--- config.mk ---
export PLATFORM = asap7
export DESIGN_NAME = qspi_pmod_ctrl
export DESIGN_NICKNAME = d
export VERILOG_FILES = /design/src/rtl/qspi_pkg.sv /design/src/rtl/qspi_nibble_shifter.sv /design/src/rtl/qspi_pmod_ctrl.sv
export SDC_FILE = /design/constraint.sdc
export NUM_CORES = 1
export LEC_CHECK = 0
export BUFFER_PORTS_ARGS = -buffer_cell BUFx2_ASAP7_75t_R
export CORE_MARGIN = 0.75
export CORE_UTILIZATION = 53
export CORNER = TC
export CTS_CLUSTER_SIZE = 20
export DETAILED_ROUTE_END_ITERATION = 10
export PLACE_DENSITY_LB_ADDON = 0.15
export RECOVER_POWER = 25
export SLEW_MARGIN = 5
export SYNTH_ARGS = -nofsm -noshare
export SYNTH_HDL_FRONTEND = slang
export SYNTH_SLANG_ARGS = --single-unit
--- constraint.sdc ---
# times in ps, capacitances in fF
create_clock -name clk -period 420 [get_ports clk]
set_input_delay 42 -clock clk [delete_from_list [all_inputs] [get_ports clk]]
set_output_delay 42 -clock clk [all_outputs]
set_load 10 [all_outputs]
--- src/rtl/qspi_pkg.sv ---
// Shared constants and types for the QSPI PMOD initiator: opcodes, phase lengths,
// target and FSM encodings, and the shift register operations.
package qspi_pkg;

  localparam logic [7:0] CMD_READ_QUAD  = 8'hEB;
  localparam logic [7:0] CMD_WRITE_QUAD = 8'h38;

  localparam int CMD_CYCLES  = 8;
  localparam int ADDR_CYCLES = 6;
  localparam int DUMMY_BASE  = 6;

  typedef enum logic [1:0] {
    TGT_FLASH = 2'd0,
    TGT_RAM_A = 2'd1,
    TGT_RAM_B = 2'd2,
    TGT_NONE  = 2'd3
  } target_e;

  typedef enum logic [2:0] {
    ST_IDLE,
    ST_CMD,
    ST_ADDR,
    ST_DUMMY,
    ST_DATA,
    ST_DESEL
  } state_e;

  typedef enum logic [2:0] {
    SH_HOLD,
    SH_LOAD_CMD,
    SH_SHIFT1,
    SH_SHIFT4,
    SH_LOAD_BYTE
  } shift_op_e;

endpackage

--- src/rtl/qspi_nibble_shifter.sv ---
// 32-bit MSB-first shift register: holds {cmd, addr} for the header and is
// reloaded with each write byte during the data phase.
module qspi_nibble_shifter
  import qspi_pkg::*;
(
  input  logic        clk,
  input  logic        rst,
  input  shift_op_e   op_i,
  input  logic [31:0] load_word_i,
  input  logic [7:0]  load_byte_i,
  output logic        bit_o,
  output logic [3:0]  nib_o
);

  logic [31:0] sr_q, sr_d;

  always_comb begin
    sr_d = sr_q;
    unique case (op_i)
      SH_LOAD_CMD:  sr_d = load_word_i;
      SH_SHIFT1:    sr_d = {sr_q[30:0], 1'b0};
      SH_SHIFT4:    sr_d = {sr_q[27:0], 4'b0000};
      SH_LOAD_BYTE: sr_d = {load_byte_i, 24'h000000};
      default:      sr_d = sr_q;
    endcase
  end

  always_ff @(posedge clk) begin
    if (rst) sr_q <= '0;
    else     sr_q <= sr_d;
  end

  assign bit_o = sr_q[31];
  assign nib_o = sr_q[31:28];

endmodule

--- src/rtl/qspi_pmod_ctrl.sv ---
// QSPI initiator for the shared flash / RAM A / RAM B PMOD: quad read (0xEB) and
// quad write (0x38) with a 24-bit address; qspi_clk runs at clk/2.
module qspi_pmod_ctrl
  import qspi_pkg::*;
#(
  parameter int LEN_BITS = 8
) (
  input  logic                clk,
  input  logic                rst,
  input  logic                start,
  input  logic                is_write,
  input  logic [1:0]          target,
  input  logic [23:0]         addr,
  input  logic [LEN_BITS-1:0] len,
  input  logic [1:0]          latency,
  input  logic                stop,
  output logic                busy,
  output logic                done,
  input  logic [7:0]          wr_data,
  output logic                wr_taken,
  output logic [7:0]          rd_data,
  output logic                rd_valid,
  output logic                qspi_clk,
  output logic [3:0]          qspi_data_out,
  output logic [3:0]          qspi_data_oe,
  input  logic [3:0]          qspi_data_in,
  output logic                qspi_flash_select,
  output logic                qspi_ram_a_select,
  output logic                qspi_ram_b_select
);

  localparam int NW = LEN_BITS + 1;

  state_e              state_q, state_d;
  logic                clk_q, clk_d;
  logic [3:0]          pcnt_q, pcnt_d;
  logic [NW-1:0]       nib_q, nib_d;
  logic                is_write_q, is_write_d;
  target_e             target_q, target_d;
  logic [LEN_BITS-1:0] len_q, len_d;
  logic [1:0]          lat_q, lat_d;
  logic                stop_seen_q, stop_seen_d;
  logic [3:0]          hi_q, hi_d;
  logic [7:0]          rd_data_q, rd_data_d;
  logic                rd_valid_q, rd_valid_d;
  logic                done_q, done_d;

  shift_op_e sh_op;
  logic      sh_bit;
  logic [3:0] sh_nib;
  logic      accept, last_nib, active;
  logic [3:0] dummy_last;

  qspi_nibble_shifter u_shifter (
    .clk         (clk),
    .rst         (rst),
    .op_i        (sh_op),
    .load_word_i ({is_write ? CMD_WRITE_QUAD : CMD_READ_QUAD, addr}),
    .load_byte_i (wr_data),
    .bit_o       (sh_bit),
    .nib_o       (sh_nib)
  );

  assign accept     = start && (target != TGT_NONE) && (len != '0);
  assign last_nib   = (nib_q == {len_q - LEN_BITS'(1), 1'b1});
  assign dummy_last = 4'(DUMMY_BASE - 1) + {2'b00, lat_q};

  always_comb begin
    state_d     = state_q;
    clk_d       = 1'b0;
    pcnt_d      = pcnt_q;
    nib_d       = nib_q;
    is_write_d  = is_write_q;
    target_d    = target_q;
    len_d       = len_q;
    lat_d       = lat_q;
    stop_seen_d = stop_seen_q;
    hi_d        = hi_q;
    rd_data_d   = rd_data_q;
    rd_valid_d  = 1'b0;
    done_d      = 1'b0;
    sh_op       = SH_HOLD;
    wr_taken    = 1'b0;

    unique case (state_q)
      ST_IDLE: begin
        if (accept) begin
          state_d     = ST_CMD;
          is_write_d  = is_write;
          target_d    = target_e'(target);
          len_d       = len;
          lat_d       = latency;
          pcnt_d      = '0;
          nib_d       = '0;
          stop_seen_d = 1'b0;
          sh_op       = SH_LOAD_CMD;
        end
      end
      ST_CMD, ST_ADDR, ST_DUMMY, ST_DATA: begin
        clk_d = ~clk_q;
        if (state_q == ST_DATA) stop_seen_d = stop_seen_q | stop;
        // clk_q high: this edge ends the SPI cycle, samples input and drives the next output
        if (clk_q) begin
          unique case (state_q)
            ST_CMD: begin
              sh_op = SH_SHIFT1;
              if (pcnt_q == 4'(CMD_CYCLES - 1)) begin
                state_d = ST_ADDR;
                pcnt_d  = '0;
              end else begin
                pcnt_d = pcnt_q + 4'd1;
              end
            end
            ST_ADDR: begin
              if (pcnt_q == 4'(ADDR_CYCLES - 1)) begin
                pcnt_d = '0;
                if (is_write_q) begin
                  state_d  = ST_DATA;
                  sh_op    = SH_LOAD_BYTE;
                  wr_taken = 1'b1;
                end else begin
                  state_d = ST_DUMMY;
                end
              end else begin
                sh_op  = SH_SHIFT4;
                pcnt_d = pcnt_q + 4'd1;
              end
            end
            ST_DUMMY: begin
              if (pcnt_q == dummy_last) begin
                state_d = ST_DATA;
                pcnt_d  = '0;
              end else begin
                pcnt_d = pcnt_q + 4'd1;
              end
            end
            default: begin
              if (!is_write_q) begin
                if (!nib_q[0]) begin
                  hi_d = qspi_data_in;
                end else begin
                  rd_data_d  = {hi_q, qspi_data_in};
                  rd_valid_d = 1'b1;
                end
              end
              if (!nib_q[0]) begin
                sh_op = SH_SHIFT4;
                nib_d = nib_q + NW'(1);
              end else if (last_nib || stop_seen_q || stop) begin
                state_d = ST_DESEL;
                pcnt_d  = '0;
                clk_d   = 1'b0;
              end else begin
                nib_d = nib_q + NW'(1);
                if (is_write_q) begin
                  sh_op    = SH_LOAD_BYTE;
                  wr_taken = 1'b1;
                end
              end
            end
          endcase
        end
      end
      default: begin
        // two deselected clocks, then a done cycle that still reports busy
        pcnt_d = pcnt_q + 4'd1;
        if (pcnt_q == 4'd1) done_d = 1'b1;
        if (pcnt_q == 4'd2) state_d = ST_IDLE;
      end
    endcase
  end

  always_ff @(posedge clk) begin
    if (rst) begin
      state_q     <= ST_IDLE;
      clk_q       <= 1'b0;
      pcnt_q      <= '0;
      nib_q       <= '0;
      is_write_q  <= 1'b0;
      target_q    <= TGT_FLASH;
      len_q       <= '0;
      lat_q       <= '0;
      stop_seen_q <= 1'b0;
      hi_q        <= '0;
      rd_data_q   <= '0;
      rd_valid_q  <= 1'b0;
      done_q      <= 1'b0;
    end else begin
      state_q     <= state_d;
      clk_q       <= clk_d;
      pcnt_q      <= pcnt_d;
      nib_q       <= nib_d;
      is_write_q  <= is_write_d;
      target_q    <= target_d;
      len_q       <= len_d;
      lat_q       <= lat_d;
      stop_seen_q <= stop_seen_d;
      hi_q        <= hi_d;
      rd_data_q   <= rd_data_d;
      rd_valid_q  <= rd_valid_d;
      done_q      <= done_d;
    end
  end

  assign active = (state_q == ST_CMD) || (state_q == ST_ADDR) ||
                  (state_q == ST_DUMMY) || (state_q == ST_DATA);

  always_comb begin
    qspi_data_out = 4'b0000;
    qspi_data_oe  = 4'b0000;
    unique case (state_q)
      ST_CMD: begin
        qspi_data_out = {3'b000, sh_bit};
        qspi_data_oe  = 4'b0001;
      end
      ST_ADDR: begin
        qspi_data_out = sh_nib;
        qspi_data_oe  = 4'b1111;
      end
      ST_DATA: begin
        if (is_write_q) begin
          qspi_data_out = sh_nib;
          qspi_data_oe  = 4'b1111;
        end
      end
      default: begin
        qspi_data_out = 4'b0000;
        qspi_data_oe  = 4'b0000;
      end
    endcase
  end

  assign busy              = (state_q != ST_IDLE);
  assign done              = done_q;
  assign rd_data           = rd_data_q;
  assign rd_valid          = rd_valid_q;
  assign qspi_clk          = clk_q;
  assign qspi_flash_select = !(active && target_q == TGT_FLASH);
  assign qspi_ram_a_select = !(active && target_q == TGT_RAM_A);
  assign qspi_ram_b_select = !(active && target_q == TGT_RAM_B);

endmodule

--- asap7_excerpts/config.mk ---
# Some lines of asap7/config.mk
# A value set with ?= is a default, which the design's own settings replace.
export DONT_USE_CELLS          = *x1p*_ASAP7* *xp*_ASAP7*
export DONT_USE_CELLS          += SDF* ICG*
export MIN_ROUTING_LAYER       ?= M2
export MIN_CLK_ROUTING_LAYER   ?= M4
export MAX_ROUTING_LAYER       ?= M7
--- asap7_excerpts/tech.lef ---
# Some lines of asap7/lef/asap7_tech_1x_201209.lef
LAYER M1
  TYPE ROUTING ;
  DIRECTION VERTICAL ;
  PITCH 0.036 ;
  WIDTH 0.018 ;
END M1
LAYER M2
  TYPE ROUTING ;
  DIRECTION HORIZONTAL ;
  WIDTH 0.018 ;
  PITCH 0.045 0.036 ;
END M2
LAYER M3
  TYPE ROUTING ;
  DIRECTION VERTICAL ;
  PITCH 0.036 ;
  WIDTH 0.018 ;
END M3
LAYER M4
  TYPE ROUTING ;
  DIRECTION HORIZONTAL ;
  PITCH 0.048 ;
  WIDTH 0.024 ;
END M4
LAYER M5
  TYPE ROUTING ;
  DIRECTION VERTICAL ;
  PITCH 0.048 ;
  WIDTH 0.024 ;
END M5
LAYER M6
  TYPE ROUTING ;
  DIRECTION HORIZONTAL ;
  PITCH 0.064 ;
  WIDTH 0.032 ;
END M6
LAYER M7
  TYPE ROUTING ;
  DIRECTION VERTICAL ;
  PITCH 0.064 ;
  WIDTH 0.032 ;
  TYPE ROUTING ;
  DIRECTION VERTICAL ;
END M7
# Some lines of asap7/lef/asap7sc7p5t_28_R_1x_220121a.lef
SITE asap7sc7p5t
  CLASS CORE ;
  SIZE 0.054 BY 0.270 ;
END asap7sc7p5t
--- asap7_excerpts/setRC.tcl ---
# Some lines of asap7/setRC.tcl
# Resistance in kohm and capacitance in fF, per um of wire. Final timing uses extracted values instead.
set_layer_rc -layer M2 -resistance 4.62311E-02 -capacitance 1.84542E-01
set_layer_rc -layer M3 -resistance 3.63251E-02 -capacitance 1.53955E-01
set_layer_rc -layer M4 -resistance 2.03083E-02 -capacitance 1.89434E-01
set_layer_rc -layer M5 -resistance 1.93005E-02 -capacitance 1.71593E-01
set_layer_rc -layer M6 -resistance 1.18619E-02 -capacitance 1.76146E-01
set_layer_rc -layer M7 -resistance 1.25311E-02 -capacitance 1.47030E-01
set_wire_rc -signal -resistance 3.23151E-02 -capacitance 1.73323E-01
set_wire_rc -clock -resistance 5.13971E-02 -capacitance 1.44549E-01
--- asap7_excerpts/cells.lib ---
/* An excerpt, not the whole library; the values are those that the flow read. Cells: for some kinds
   of gate, the type with the most instances after synthesis of the first run. Some cells of the
   worst setup path after layout of the first run are included. Delay tables are given for some arcs
   of that path, cut to the rows and columns near its slews and loads. Where several tables fit an
   arc's edges, the slowest sets its delay; tables that set no delay on this path are left out. All
   files have the units and conditions of the first. Everything else is left out. */
/* asap7/lib/NLDM/asap7sc7p5t_INVBUF_RVT_TT_nldm_220122.lib.gz */
library (asap7sc7p5t_INVBUF_RVT_TT_nldm_211120) {
  delay_model : table_lookup;
  capacitive_load_unit (1,ff);
  leakage_power_unit : "1pW";
  time_unit : "1ps";
  voltage_unit : "1V";
  input_threshold_pct_fall : 50;
  input_threshold_pct_rise : 50;
  nom_temperature : 25;
  nom_voltage : 0.7;
  output_threshold_pct_fall : 50;
  output_threshold_pct_rise : 50;
  slew_lower_threshold_pct_fall : 10;
  slew_lower_threshold_pct_rise : 10;
  slew_upper_threshold_pct_fall : 90;
  slew_upper_threshold_pct_rise : 90;
  operating_conditions (PVT_0P7V_25C) {
    process : 1;
    temperature : 25;
    voltage : 0.7;
  }
  lu_table_template (delay_template_7x7_x1) {
    variable_1 : input_net_transition;
    variable_2 : total_output_net_capacitance;
  }
  cell (INVx1_ASAP7_75t_R) {
    area : 0.04374;
    leakage_power () {
      value : 51.1588;
    }
    pin (Y) {
      direction : output;
      function : "!A";
    }
    pin (A) {
      direction : input;
      capacitance : 0.619928;
    }
  }
  cell (INVx6_ASAP7_75t_R) {
    area : 0.11664;
    pin (Y) {
      direction : output;
      function : "!A";
      timing () {
        related_pin : "A";
        timing_sense : negative_unate;
        timing_type : combinational;
        cell_rise (delay_template_7x7_x1) {
          index_1 ("10, 20, 40, 80");
          index_2 ("5.76, 11.52");
          values ( \
            "9.53525, 13.4342", \
            "12.6904, 17.1762", \
            "17.0422, 23.2415", \
            "22.972, 31.4833" \
          );
        }
      }
    }
    pin (A) {
      direction : input;
      capacitance : 3.48244;
    }
  }
}
/* asap7/lib/NLDM/asap7sc7p5t_OA_RVT_TT_nldm_211120.lib.gz */
library (asap7sc7p5t_OA_RVT_TT_nldm_211120) {
  lu_table_template (delay_template_7x7_x1) {
    variable_1 : input_net_transition;
    variable_2 : total_output_net_capacitance;
  }
  cell (OA21x2_ASAP7_75t_R) {
    area : 0.10206;
    pin (Y) {
      direction : output;
      function : "(A1 * B) + (A2 * B)";
      timing () {
        related_pin : "A2";
        timing_sense : positive_unate;
        timing_type : combinational;
        cell_rise (delay_template_7x7_x1) {
          index_1 ("10, 20");
          index_2 ("1.44, 2.88");
          values ( \
            "21.9589, 25.6327", \
            "25.0815, 28.7889" \
          );
        }
      }
    }
    pin (A1) {
      direction : input;
      capacitance : 0.554684;
    }
    pin (A2) {
      direction : input;
      capacitance : 0.584891;
    }
    pin (B) {
      direction : input;
      capacitance : 0.572654;
    }
  }
}
/* asap7/lib/NLDM/asap7sc7p5t_SEQ_RVT_TT_nldm_220123.lib */
library (asap7sc7p5t_SEQ_RVT_TT_nldm_220123) {
  lu_table_template (delay_template_7x7) {
    variable_1 : input_net_transition;
    variable_2 : total_output_net_capacitance;
  }
  cell (DFFHQNx1_ASAP7_75t_R) {
    area : 0.2916;
    leakage_power () {
      value : 229.737;
    }
    pin (QN) {
      direction : output;
      function : "IQN";
      timing () {
        related_pin : "CLK";
        timing_sense : non_unate;
        timing_type : rising_edge;
        cell_rise (delay_template_7x7) {
          index_1 ("10, 20, 40");
          index_2 ("1.44, 2.88, 5.76, 11.52");
          values ( \
            "53.4897, 61.4278, 74.7336, 98.3684", \
            "56.7494, 64.6866, 77.9935, 101.628", \
            "62.1524, 70.0953, 83.3979, 107.046" \
          );
        }
      }
    }
    pin (CLK) {
      direction : input;
      capacitance : 0.474736;
    }
    pin (D) {
      direction : input;
      capacitance : 0.558822;
    }
    ff (IQN,IQNN) {
      clocked_on : "CLK";
      next_state : "!D";
    }
  }
}
/* asap7/lib/NLDM/asap7sc7p5t_SIMPLE_RVT_TT_nldm_211120.lib.gz */
library (asap7sc7p5t_SIMPLE_RVT_TT_nldm_211120) {
  lu_table_template (delay_template_7x7_x1) {
    variable_1 : input_net_transition;
    variable_2 : total_output_net_capacitance;
  }
  cell (AND4x2_ASAP7_75t_R) {
    area : 0.11664;
    pin (Y) {
      direction : output;
      function : "(A * B * C * D)";
      timing () {
        related_pin : "C";
        timing_sense : positive_unate;
        timing_type : combinational;
        cell_rise (delay_template_7x7_x1) {
          index_1 ("20, 40, 80, 160");
          index_2 ("2.88, 5.76");
          values ( \
            "43.0265, 50.7215", \
            "46.535, 54.1687", \
            "52.4955, 60.3749", \
            "62.0109, 70.018" \
          );
        }
      }
    }
    pin (A) {
      direction : input;
      capacitance : 0.594102;
    }
    pin (B) {
      direction : input;
      capacitance : 0.551155;
    }
    pin (C) {
      direction : input;
      capacitance : 0.548683;
    }
    pin (D) {
      direction : input;
      capacitance : 0.565816;
    }
  }
  cell (NAND2x1_ASAP7_75t_R) {
    area : 0.08748;
    leakage_power () {
      value : 91.2355;
    }
    pin (Y) {
      direction : output;
      function : "(!A) + (!B)";
    }
    pin (A) {
      direction : input;
      capacitance : 0.990183;
    }
    pin (B) {
      direction : input;
      capacitance : 0.990331;
    }
  }
  cell (OR4x1_ASAP7_75t_R) {
    area : 0.10206;
    pin (Y) {
      direction : output;
      function : "(A) + (B) + (C) + (D)";
      timing () {
        related_pin : "D";
        timing_sense : positive_unate;
        timing_type : combinational;
        cell_rise (delay_template_7x7_x1) {
          index_1 ("10, 20");
          index_2 ("0.72, 1.44");
          values ( \
            "16.5673, 19.7253", \
            "19.8108, 22.9483" \
          );
        }
      }
    }
    pin (A) {
      direction : input;
      capacitance : 0.596175;
    }
    pin (B) {
      direction : input;
      capacitance : 0.551855;
    }
    pin (C) {
      direction : input;
      capacitance : 0.547777;
    }
    pin (D) {
      direction : input;
      capacitance : 0.567232;
    }
  }
  cell (XNOR2x1_ASAP7_75t_R) {
    area : 0.17496;
    pin (Y) {
      direction : output;
      function : "(A * B) + (!A * !B)";
      timing () {
        related_pin : "A";
        timing_sense : positive_unate;
        timing_type : combinational;
        when : "B";
        cell_rise (delay_template_7x7_x1) {
          index_1 ("20, 40");
          index_2 ("0.72, 1.44");
          values ( \
            "23.5753, 25.6192", \
            "28.7281, 30.9303" \
          );
        }
      }
    }
    pin (A) {
      direction : input;
      capacitance : 1.51956;
    }
    pin (B) {
      direction : input;
      capacitance : 1.51635;
    }
  }
}
* After elaboration in Yosys (flattened, before gate mapping)
Index checks and enable logic that the tools add are counted.
Widths: inputs -> output; s select.
** Operators by class
- Div/mod/pow operators :: 0
- Muxes and demuxes :: 56
- Shift-type cells :: 0
- Add/subtract/negate cells :: 4
- Reduce and logical (&&, ||, !) cells :: 34
- Order comparisons :: 0
- $mul :: 0
- Eq/ne operators :: 27
- Bitwise logic cells :: 6
** Operators with widths (number)
- $pmux 32 s4 :: 1
- $mux 9 :: 5
- $mux 3 :: 14
- $mux 4 :: 9
- $pmux 4 s3 :: 3
- $pmux 3 s3 :: 2
- $pmux 9 s2 :: 1
- $mux 1 :: 15
- $reduce_and 5->1 :: 3
- $eq 3x2->1 const B :: 4
- $ne 3x3->1 const B :: 4
- $pmux 3 s2 :: 2
- $ne 2x2->1 const B :: 5
- $ne 5x5->1 const B :: 2
- $add 9x1->9 const B :: 1
- $eq 9x9->1 :: 1
- $eq 4x3->1 const B :: 2
- $mux 8 :: 1
- $pmux 4 s2 :: 1
- $reduce_and 4->1 :: 2
- $reduce_and 8->1 :: 1
- $reduce_bool 8->1 :: 1
- $sub 8x1->8 const B :: 1
- $reduce_or 7->1 :: 1
- 26 further kinds :: 45
** Storage, ports and cells
- Memory bits (read-only) :: 0
- Bits in registers :: 77
- Memories :: 0
- Bits in latches :: 0
- Memory bits (writable) :: 0

* Logic depth before layout (Yosys ltp)
Gate-level depths: netlist of the first run.
- Word-level depth :: 11
- Gate-level depth with buffers :: 13
- Mapped depth without buffers :: 10

* Hierarchy
A second synthesis of the first run with hierarchy kept.
** Second synthesis, totals
- Cell total of the unflattened synthesis :: 628
- Area total of the unflattened synthesis :: 74.329 um^2
** Modules (own cells, without submodules)
- qspi_pmod_ctrl :: seq. area each 13.122 um^2, times used 1, area an instance 41.918 um^2, cells each 353
- qspi_nibble_shifter :: seq. area each 9.331 um^2, times used 1, area an instance 32.411 um^2, cells each 275

* Worst setup path after synthesis of the first run
Ideal clock, no wire load.
- Kind :: flip-flop to flip-flop
- Start :: reg nib_q[3]
- End :: reg u_shifter.sr_q[23]
- Cell stages (with the launch flop) :: 13
- Clock period less this slack :: 390.3 ps
- Slack :: 29.7 ps
- Data arrival time :: 370.0 ps
- Cell sequence :: DFFHQNx1 XOR2x2 XNOR2x2 OR4x1 OA21x2 NOR2x1 OR3x1 BUFx6f INVx6 OR2x6 BUFx6f OA222x2 AOI211x1
** On the way
- Longest elaborated chain between the ends :: 10
** RTL lines
- start, declared :: line qspi_pmod_ctrl.sv:37 : logic [NW-1:0] nib_q, nib_d;
- start signal, assigned :: line qspi_pmod_ctrl.sv:192 : nib_q <= nib_d;
- $eq 9x9->1 (*) :: line qspi_pmod_ctrl.sv:65 : assign last_nib = (nib_q == {len_q - LEN_BITS'(1), 1'b1});
- $logic_or 1x1->1 (*) (2 in series) :: line qspi_pmod_ctrl.sv:149 : end else if (last_nib || stop_seen_q || stop) begin
- $mux 3 (*) :: line qspi_pmod_ctrl.sv:149
- $mux 3 (*) :: line qspi_pmod_ctrl.sv:146 : if (!nib_q[0]) begin
- $pmux 3 s3 (*) :: line qspi_pmod_ctrl.sv:104 : unique case (state_q)
- $mux 3 (*) :: line qspi_pmod_ctrl.sv:103 : if (clk_q) begin
- $pmux 3 s2 (*) :: line qspi_pmod_ctrl.sv:85 : unique case (state_q)
- $eq 3x3->1, or another cell as far along :: line qspi_nibble_shifter.sv:19 : unique case (op_i)
- $pmux 32 s4 or $reduce_bool 4->1 (tied branches)
- end signal, assigned :: line qspi_nibble_shifter.sv:30 : else sr_q <= sr_d;
- end, declared :: line qspi_nibble_shifter.sv:15 : logic [31:0] sr_q, sr_d;
Every way passes the cells marked *; elsewhere a longest branch is shown, timed or not.
A chain may end at the register's enable or synchronous reset.

* Final worst setup path of the first run
- Start :: reg len_q[0]
- End :: out wr_taken
** On the way
- Longest elaborated chain between the ends :: 9
** RTL lines
- start, declared :: line qspi_pmod_ctrl.sv:40 : logic [LEN_BITS-1:0] len_q, len_d;
- start signal, assigned :: line qspi_pmod_ctrl.sv:195 : len_q <= len_d;
- $sub 8x1->8 :: line qspi_pmod_ctrl.sv:65
- $eq 9x9->1 :: line qspi_pmod_ctrl.sv:65
- $logic_or 1x1->1 (2 in series) :: line qspi_pmod_ctrl.sv:149
- $mux 1 :: line qspi_pmod_ctrl.sv:149
- $mux 1 :: line qspi_pmod_ctrl.sv:146
- $pmux 1 s2 :: line qspi_pmod_ctrl.sv:104
- $mux 1 :: line qspi_pmod_ctrl.sv:103
- $mux 1 :: line qspi_pmod_ctrl.sv:85
- end, declared :: line qspi_pmod_ctrl.sv:20 : output logic wr_taken,
No other way between the ends.

* Use of the excerpt's cells after synthesis of the first run
** Instances and area
- DFFHQNx1 :: number 77, total area 22.453 um^2
- INVx1 :: number 46, total area 2.012 um^2
- NAND2x1 :: number 42, total area 3.674 um^2
- OA21x2 :: number 16, total area 1.633 um^2
- OR4x1 :: number 11, total area 1.123 um^2
- XNOR2x1 :: number 1, total area 0.175 um^2
- AND4x2 :: number 1, total area 0.117 um^2
- INVx6 :: number 1, total area 0.117 um^2
- types not in the excerpt (28) :: number 290, total area 34.307 um^2
- total :: number 485, total area 65.610 um^2

* Cell delays on the worst setup path of the routed design of the first run
Loads are pin plus wire capacitance. Wire resistance can move a delay away from a plain table lookup.
** Launch
- Kind :: flip-flop to output port
- Launch clock arrival :: 62.5 ps
** Arcs
- DFFHQNx1 :: pins CLK to QN, edge in and out rise to rise, input wire delay 0.0 ps, input transition 21.5 ps, output load 3.80 fF, arc delay 69.3 ps
- AND4x2 :: pins C to Y, edge in and out rise to rise, input wire delay 0.2 ps, input transition 45.8 ps, output load 5.59 fF, arc delay 54.3 ps
- XNOR2x1 :: pins A to Y, edge in and out rise to rise, input wire delay 0.7 ps, input transition 36.1 ps, output load 0.78 fF, arc delay 27.9 ps
- OR4x1 :: pins D to Y, edge in and out rise to rise, input wire delay 0.1 ps, input transition 18.1 ps, output load 1.30 fF, arc delay 21.7 ps
- OA21x2 :: pins A2 to Y, edge in and out rise to rise, input wire delay 0.1 ps, input transition 15.3 ps, output load 1.01 fF, arc delay 22.5 ps
- NOR2x1 :: pins A to Y, edge in and out rise to fall, input wire delay 0.1 ps, input transition 10.3 ps, output load 1.30 fF, arc delay 12.5 ps
- OR3x2 :: pins B to Y, edge in and out fall to fall, input wire delay 0.1 ps, input transition 14.4 ps, output load 4.27 fF, arc delay 43.6 ps
- INVx6 :: pins A to Y, edge in and out fall to rise, input wire delay 0.4 ps, input transition 26.8 ps, output load 5.26 fF, arc delay 13.6 ps
- BUFx3 :: pins A to Y, edge in and out rise to rise, input wire delay 0.3 ps, input transition 15.0 ps, output load 10.70 fF, arc delay 30.7 ps
** End of the path
- Data arrival time :: 363.0 ps
- Required time :: 378.0 ps
- Slack :: 15.0 ps

==> flow_summary.yaml, run 1 <==
grt:
  grt_pass1_wl_mm: 2.09
  grt_use_m2: 0.233
  first_global_vias: 4553
  grt_overflow_total: 0
  grt_util_m4: 0.0264
  grt_use_m3: 0.189
  busiest_layer: "M2"
  gr-usage-all-layers: 0.0985
  grt_max_degree: 37
clock_tree:
  cts_tree: "built"
  clk_pin_slew_ps: 23
  clock-root-buffer: "BUFx4"
  clockBufferDepth: 2
  cts.sinks: 77
  cts_inserted_buffers: 9
  htree_levels: 3
  cts_hold_buf: 0
  insertion_delay_ps: 64
hold_path:
  min_path_type: "in2reg"
  min_from: "is_write"
critical_path:
  path_cells: "AND4x2 -> XNOR2x1 -> OR4x1 -> OA21x2 -> NOR2x1 -> OR3x2 -> INVx6 -> BUFx3"
  cpPeakStageDelay_ps: 69
  critPathLaunchType: "flip-flop"
  endpoint_kind: "output pin"
  cp.arrival_ps: 363
  cp-startpoint: "len_q[0]"
  r2r-start: "len_q[0]"
  worstPathMaxFanout: 7
  crit_type: "reg2out"
  crit_slowest_cell: "DFFHQNx1"
  required_ps: 378
route:
  via_per_inst: 7.61
  drc_errors: 0
  ant_nets: 0
  drt_first_pass_iters: 4
  wire_per_inst_um: 2.03
  drtIter0Drc: 150
  wl_mm: 1.29
  vias: 4838
synth:
  async_reset_ff_frac: 0
  ys.flop_type: "DFFHQNx1"
  ys_types: 36
  yosysWarnings: 1
  synthCells: 485
  synth_area_um2: 65.6
  ys_seq_elements: 77
  yosysSeqAreaShare: 0.342
  synth_fp_nets: 538
  syn_avg_cell_area_um2: 0.135
final_layout:
  drive_gt1_frac: 0.408
  fin_cells: 636
  fillers: 669
  antenna_cells: 0
  areaGrowthSynthToFinish_pct: 12.2
  nets: 606
power:
  pwr-share-seq: 0.465
  power_leakage_nw: 63.7
  intPower_mw: 0.397
  comb_power_share: 0.317
  switching_power_mw: 0.204
  power_density_nw_per_um2: 8160
  peakVddDrop_mv: 4.48
  swShare: 0.340
  clkPwrFrac: 0.218
sta:
  post-route-min-period_ps: 405
  clock_skew_ps: 3.93
  slew_violations: 0
  setup_viol: 0
  worst_pin_slew_ps: 147
  timing.final.crit_share: 0.964
  tns_ps: 0
  max_freq_ghz: 2.47
  whs_ps: 7.38
  rsz0062_at_grt: "no"
  finalHoldViolations: 0
  max_slew_margin: 0.540
floorplanning:
  start_util: 0.549
  coreArea_um2: 120
  num_rows: 40
  dieArea_um2: 159
  ioPinCount: 77
  die_w_um: 12.6
  die_h_um: 12.6
flow_run:
  max_cap_viol_count: 0
outcome:
  status: "completed"
placement:
  numPlacedInstances: 617
  gp_congestion: 0.544
  portBuffers: 76
  dp_hpwl_um: 929
-- cells in the mapped netlist (6+ instances only) --
cell       n  area [µm²]
OR4x1     11        1.12
OA222x2   27        4.72
OR3x1     16        1.40
NOR2x1    39        3.41
OA211x2   33        3.85
OR2x2      6       0.525
AOI221x1   8        1.63
AND4x1    10        1.02
BUFx2     34        2.48
XNOR2x2    6       0.962
OAI21x1   11        1.28
OA21x2    16        1.63
DFFHQNx1  77        22.5
AND3x1    14        1.22
AOI211x1  26        4.55
AND2x2    13        1.14
AOI21x1    7       0.816
INVx1     46        2.01
AO21x1    15        1.31
NAND2x1   42        3.67
-- what timing repair did --
action                                  CTS  global route
gates resized for setup                   2             1
pin swaps                                 1             1
setup buffers                             4             1
endpoints found under the setup margin    1             1
-- area by class of cell --
type                       count  area, µm²  share of cell area
clock buffer                  13       1.39              0.0188
clock inverter                 1     0.0729            0.000990
timing repair buffer          96       7.36               0.100
inverter                      47       2.13              0.0289
tap                           80       2.33              0.0317
multi-input combinational    322       37.9               0.515
sequential                    77       22.5               0.305
-- layout by cell type, fill, tap and decap left out, types with 2 or more instances in the layout --
cell type	instances
BUFx4	9
AND2x2	13
NOR2x1	39
NAND2x1	42
XOR2x2	5
INVx1	46
BUFx2	77
AND3x1	14
OAI21x1	11
OAI22x1	3
OR4x1	11
AOI211x1	26
OR3x1	15
AOI21x1	7
XNOR2x2	6
OA222x2	27
AOI221x1	8
OR2x2	6
NAND3x1	2
OA33x2	3
BUFx3	20
AND4x1	10
OA21x2	16
DFFHQNx1	76
AO21x1	15
OA211x2	33
-- stage by stage --
| step | power (mW) | area, µm² | util | worst slack, ps |
|---|---|---|---|---|
| 2_1_floorplan | 0.447 | 65.6 | - | 29.7 |
| 3_5_place_dp | 0.476 | 71.7 | 0.600 | 35.6 |
| 4_1_cts | 0.602 | 73.5 | 0.615 | 6.23 |
| 6_report | 0.601 | 73.6 | 0.616 | 15.0 |
| 3_3_place_gp | 0.473 | 71.7 | 0.600 | 40.5 |
| 5_1_grt | 0.619 | 73.6 | 0.616 | 0.332 |
-- worst max-delay path, delay by kind of cell, from the launching register on --
kind	cells	cell delay, ps
compound gates	1	22
xor+xnor	1	28
flops	1	69
simple gates	4	132
buf+inv	2	44
-- sequential cells by signal (all words and copies together) (netlist names), 2 cells and up --
| signal | flops |
|---|---|
| hi_q | 4 |
| lat_q | 2 |
| rd_data | 8 |
| pcnt_q | 4 |
| nib_q | 9 |
| len_q | 8 |
| state_q | 3 |
| u_shifter.sr_q | 32 |
| target_q | 2 |
-- per-layer routing --
layer / wire length, µm / vias up
M7: 0 / -
M6: 0 / 0
M5: 38 / 0
M4: 105 / 54
M3: 624 / 267
M2: 519 / 2604
M1: - / 1913
-- final timing paths --
check                           slack, ps            endpoint  cells after the start
worst max-delay path                   15            wr_taken                      8
worst min-delay path                    7          is_write_q                      3
worst max register to register         41  u_shifter.sr_q[25]                     10
worst min register to register         62  u_shifter.sr_q[11]                      1
-- power groups by stage --
stage | clock [mW] | combinational, mW | sequential [mW]
2_1_floorplan | 0 | 0.164 | 0.283
3_3_place_gp | 0 | 0.185 | 0.289
3_5_place_dp | 0 | 0.187 | 0.289
4_1_cts | 0.132 | 0.190 | 0.279
5_1_grt | 0.139 | 0.199 | 0.281
6_report | 0.131 | 0.191 | 0.279
-- logic make-up after synthesis --
group / count (synthesis) / share of synthesized area
buffers and inverters: 86 / 0.0804
XOR/XNOR: 12 / 0.0296
flip-flops: 77 / 0.342
AO/OA/AOI/OAI: 153 / 0.326
AND/OR/NAND/NOR: 157 / 0.222
Note: power is estimated with default switching activity, not from simulation.
==> inputs of run 2 (changes only) <==
--- a/config.mk
+++ b/config.mk
@@ -6,13 +6,15 @@
 export NUM_CORES = 1
 export LEC_CHECK = 0
 export BUFFER_PORTS_ARGS = -buffer_cell BUFx2_ASAP7_75t_R
+export CORE_ASPECT_RATIO = 1.1
 export CORE_MARGIN = 0.75
-export CORE_UTILIZATION = 53
+export CORE_UTILIZATION = 58
 export CORNER = TC
 export CTS_CLUSTER_SIZE = 20
 export DETAILED_ROUTE_END_ITERATION = 10
 export PLACE_DENSITY_LB_ADDON = 0.15
 export RECOVER_POWER = 25
+export SETUP_SLACK_MARGIN = 30.0
 export SLEW_MARGIN = 5
 export SYNTH_ARGS = -nofsm -noshare
 export SYNTH_HDL_FRONTEND = slang
==> run 2 against run 1 <==
Compared with the run above: clock skew fell by 0.33 ps; combinational power increased by 3%; final area rose by 2.5%; maximum frequency rose by 3.3%; final cell count increased by 2.4%; register-to-register slack lost 3 ps; global-route usage grew 0.73 points; utilization rose by 5.9 points; hold slack lost 1.6 ps; sequential power about the same; non-clock buffer count increased by 10; first-iteration DRC count down 19%.
==> flow_summary.yaml, run 2 (synthesis gave the netlist of run 1 again) <==
final_layout:
  multiInputGateArea_um2: 38.2
  drive_gt1_frac: 0.429
  top_regs: "u_shifter.sr_q x32, nib_q x9"
  nets: 617
  fillers: 584
  utilization: 0.675
  largest_reg_flops: 32
  seq_area_um2: 22.5
  areaGrowthSynthToFinish_pct: 15.1
  layout_common_cells: "BUFx2 (78), DFFHQNx1 (76), INVx1 (45)"
  layout_commonest_cell: "BUFx2"
  antenna_cells: 0
  largest-register: "u_shifter.sr_q"
sta:
  setup_viol: 0
  clock_skew_ps: 3.61
  max_slew_margin: 0.549
  tns_ps: 0
  timing.final.crit_share: 0.933
  worst_pin_slew_ps: 144
  slew_violations: 0
  post-route-min-period_ps: 392
  max_freq_ghz: 2.55
  finalHoldViolations: 0
  whs_ps: 5.83
  rsz0062_at_grt: "yes"
clock_tree:
  cts_inserted_buffers: 9
  cts_tree: "built"
  insertion_delay_ps: 64
  clockBufferDepth: 2
  htree_levels: 3
  clock-root-buffer: "BUFx4"
  cts.sinks: 77
  clk_pin_slew_ps: 23
route:
  drc_errors: 0
  wl_m3_um: 647
  wl_m4_um: 111
  wl_mm: 1.28
  via_per_inst: 7.47
  vias: 4861
  drtIter0Drc: 121
  drt_first_pass_iters: 6
  ant_nets: 0
  wire_per_inst_um: 1.97
  highest_layer: "M5"
  drt-m2-wl_um: 475
grt:
  first_global_vias: 4587
  grt_max_degree: 33
  grt_overflow_total: 0
  grt_pass1_wl_mm: 2.06
  gr-usage-all-layers: 0.106
critical_path:
  endpoint_kind: "output pin"
  cp.arrival_ps: 350
  critPathLaunchType: "flip-flop"
  crit_type: "reg2out"
  cpPeakStageDelay_ps: 77
  crit_slowest_cell: "DFFHQNx1"
  required_ps: 378
  path_cells: "INVx1 -> AND3x2 -> AND2x2 -> AO32x1 -> NOR2x1 -> OR3x2 -> INVx6 -> BUFx12f"
  worstPathMaxFanout: 6
flow_run:
  max_cap_viol_count: 0
placement:
  dp_hpwl_um: 906
  gp_congestion: 0.588
  portBuffers: 76
power:
  pwr-share-seq: 0.444
  switching_power_mw: 0.208
  comb_power_share: 0.313
  clkPwrFrac: 0.244
  swShare: 0.331
  power_density_nw_per_um2: 8310
  peakVddDrop_mv: 4.24
  power_leakage_nw: 67.4
  intPower_mw: 0.419
floorplanning:
  die_h_um: 12.7
  dieArea_um2: 147
  die_w_um: 11.6
  ioPinCount: 77
  num_rows: 41
  start_util: 0.587
  coreArea_um2: 112
outcome:
  status: "completed"
hold_path:
  min_path_type: "in2reg"
==> run 2: power groups by stage <==
stage / registers, mW / logic, mW / clock network [mW]
after CTS: 0.278 / 0.195 / 0.154
after global placement: 0.289 / 0.183 / 0
after detailed placement: 0.290 / 0.185 / 0
after global routing: 0.280 / 0.205 / 0.161
final: 0.278 / 0.196 / 0.153
after floorplan: 0.283 / 0.164 / 0
==> run 2: per-layer routing <==
metal / vias up / track usage
M5: 0 / 0.0400
M4: 52 / 0.0299
M7: - / 0
M1: 1938 / -
M2: 2592 / 0.234
M3: 279 / 0.213
M6: 0 / 0
==> run 2: per-stage QoR <==
stage | instance area (µm²) | setup WS, ps | power, mW | cells
after floorplan | 65.6 | 30.7 | 0.447 | 485
after global placement | 71.8 | 38.9 | 0.472 | 619
after detailed placement | 71.8 | 33.8 | 0.474 | 619
after CTS | 75.2 | 28.7 | 0.628 | 648
after global routing | 75.5 | 15.3 | 0.646 | 651
final | 75.5 | 28.1 | 0.627 | 651
==> run 2: area by class of cell <==
class | instances | area share
Clock buffer | 14 | 0.0230
Clock inverter | 2 | 0.00193
Inverter | 47 | 0.0284
Multi-Input combinational cell | 323 | 0.505
Sequential cell | 77 | 0.298
Tap cell | 82 | 0.0317
Timing Repair Buffer | 106 | 0.112
==> run 2: timing repair <==
action | CTS | global route
setup buffers | 13 | 2
cloned | 0 | 1
setup endpoints to repair | 5 | 25
pin swaps | 3 | 2
resized for setup | 10 | 2
hold buffers | 0 | 0
==> run 2: critical path: cells and delay by family, from the launching register on <==
family	cells	cell delay (ps)
AOI/OAI and AO/OA	1	29
buffers and inverters	3	55
and+or+nand+nor	4	122
DFF	1	77
==> run 2: worst paths after layout <==
check / start / to / slack, ps / cells past startpoint
worst max-delay path: state_q[1] / wr_taken / 28 / 8
worst min-delay path: is_write / is_write_q / 6 / 3
worst max register to register: len_q[2] / u_shifter.sr_q[6] / 38 / 11
worst min register to register: u_shifter.sr_q[13] / u_shifter.sr_q[13] / 62 / 1
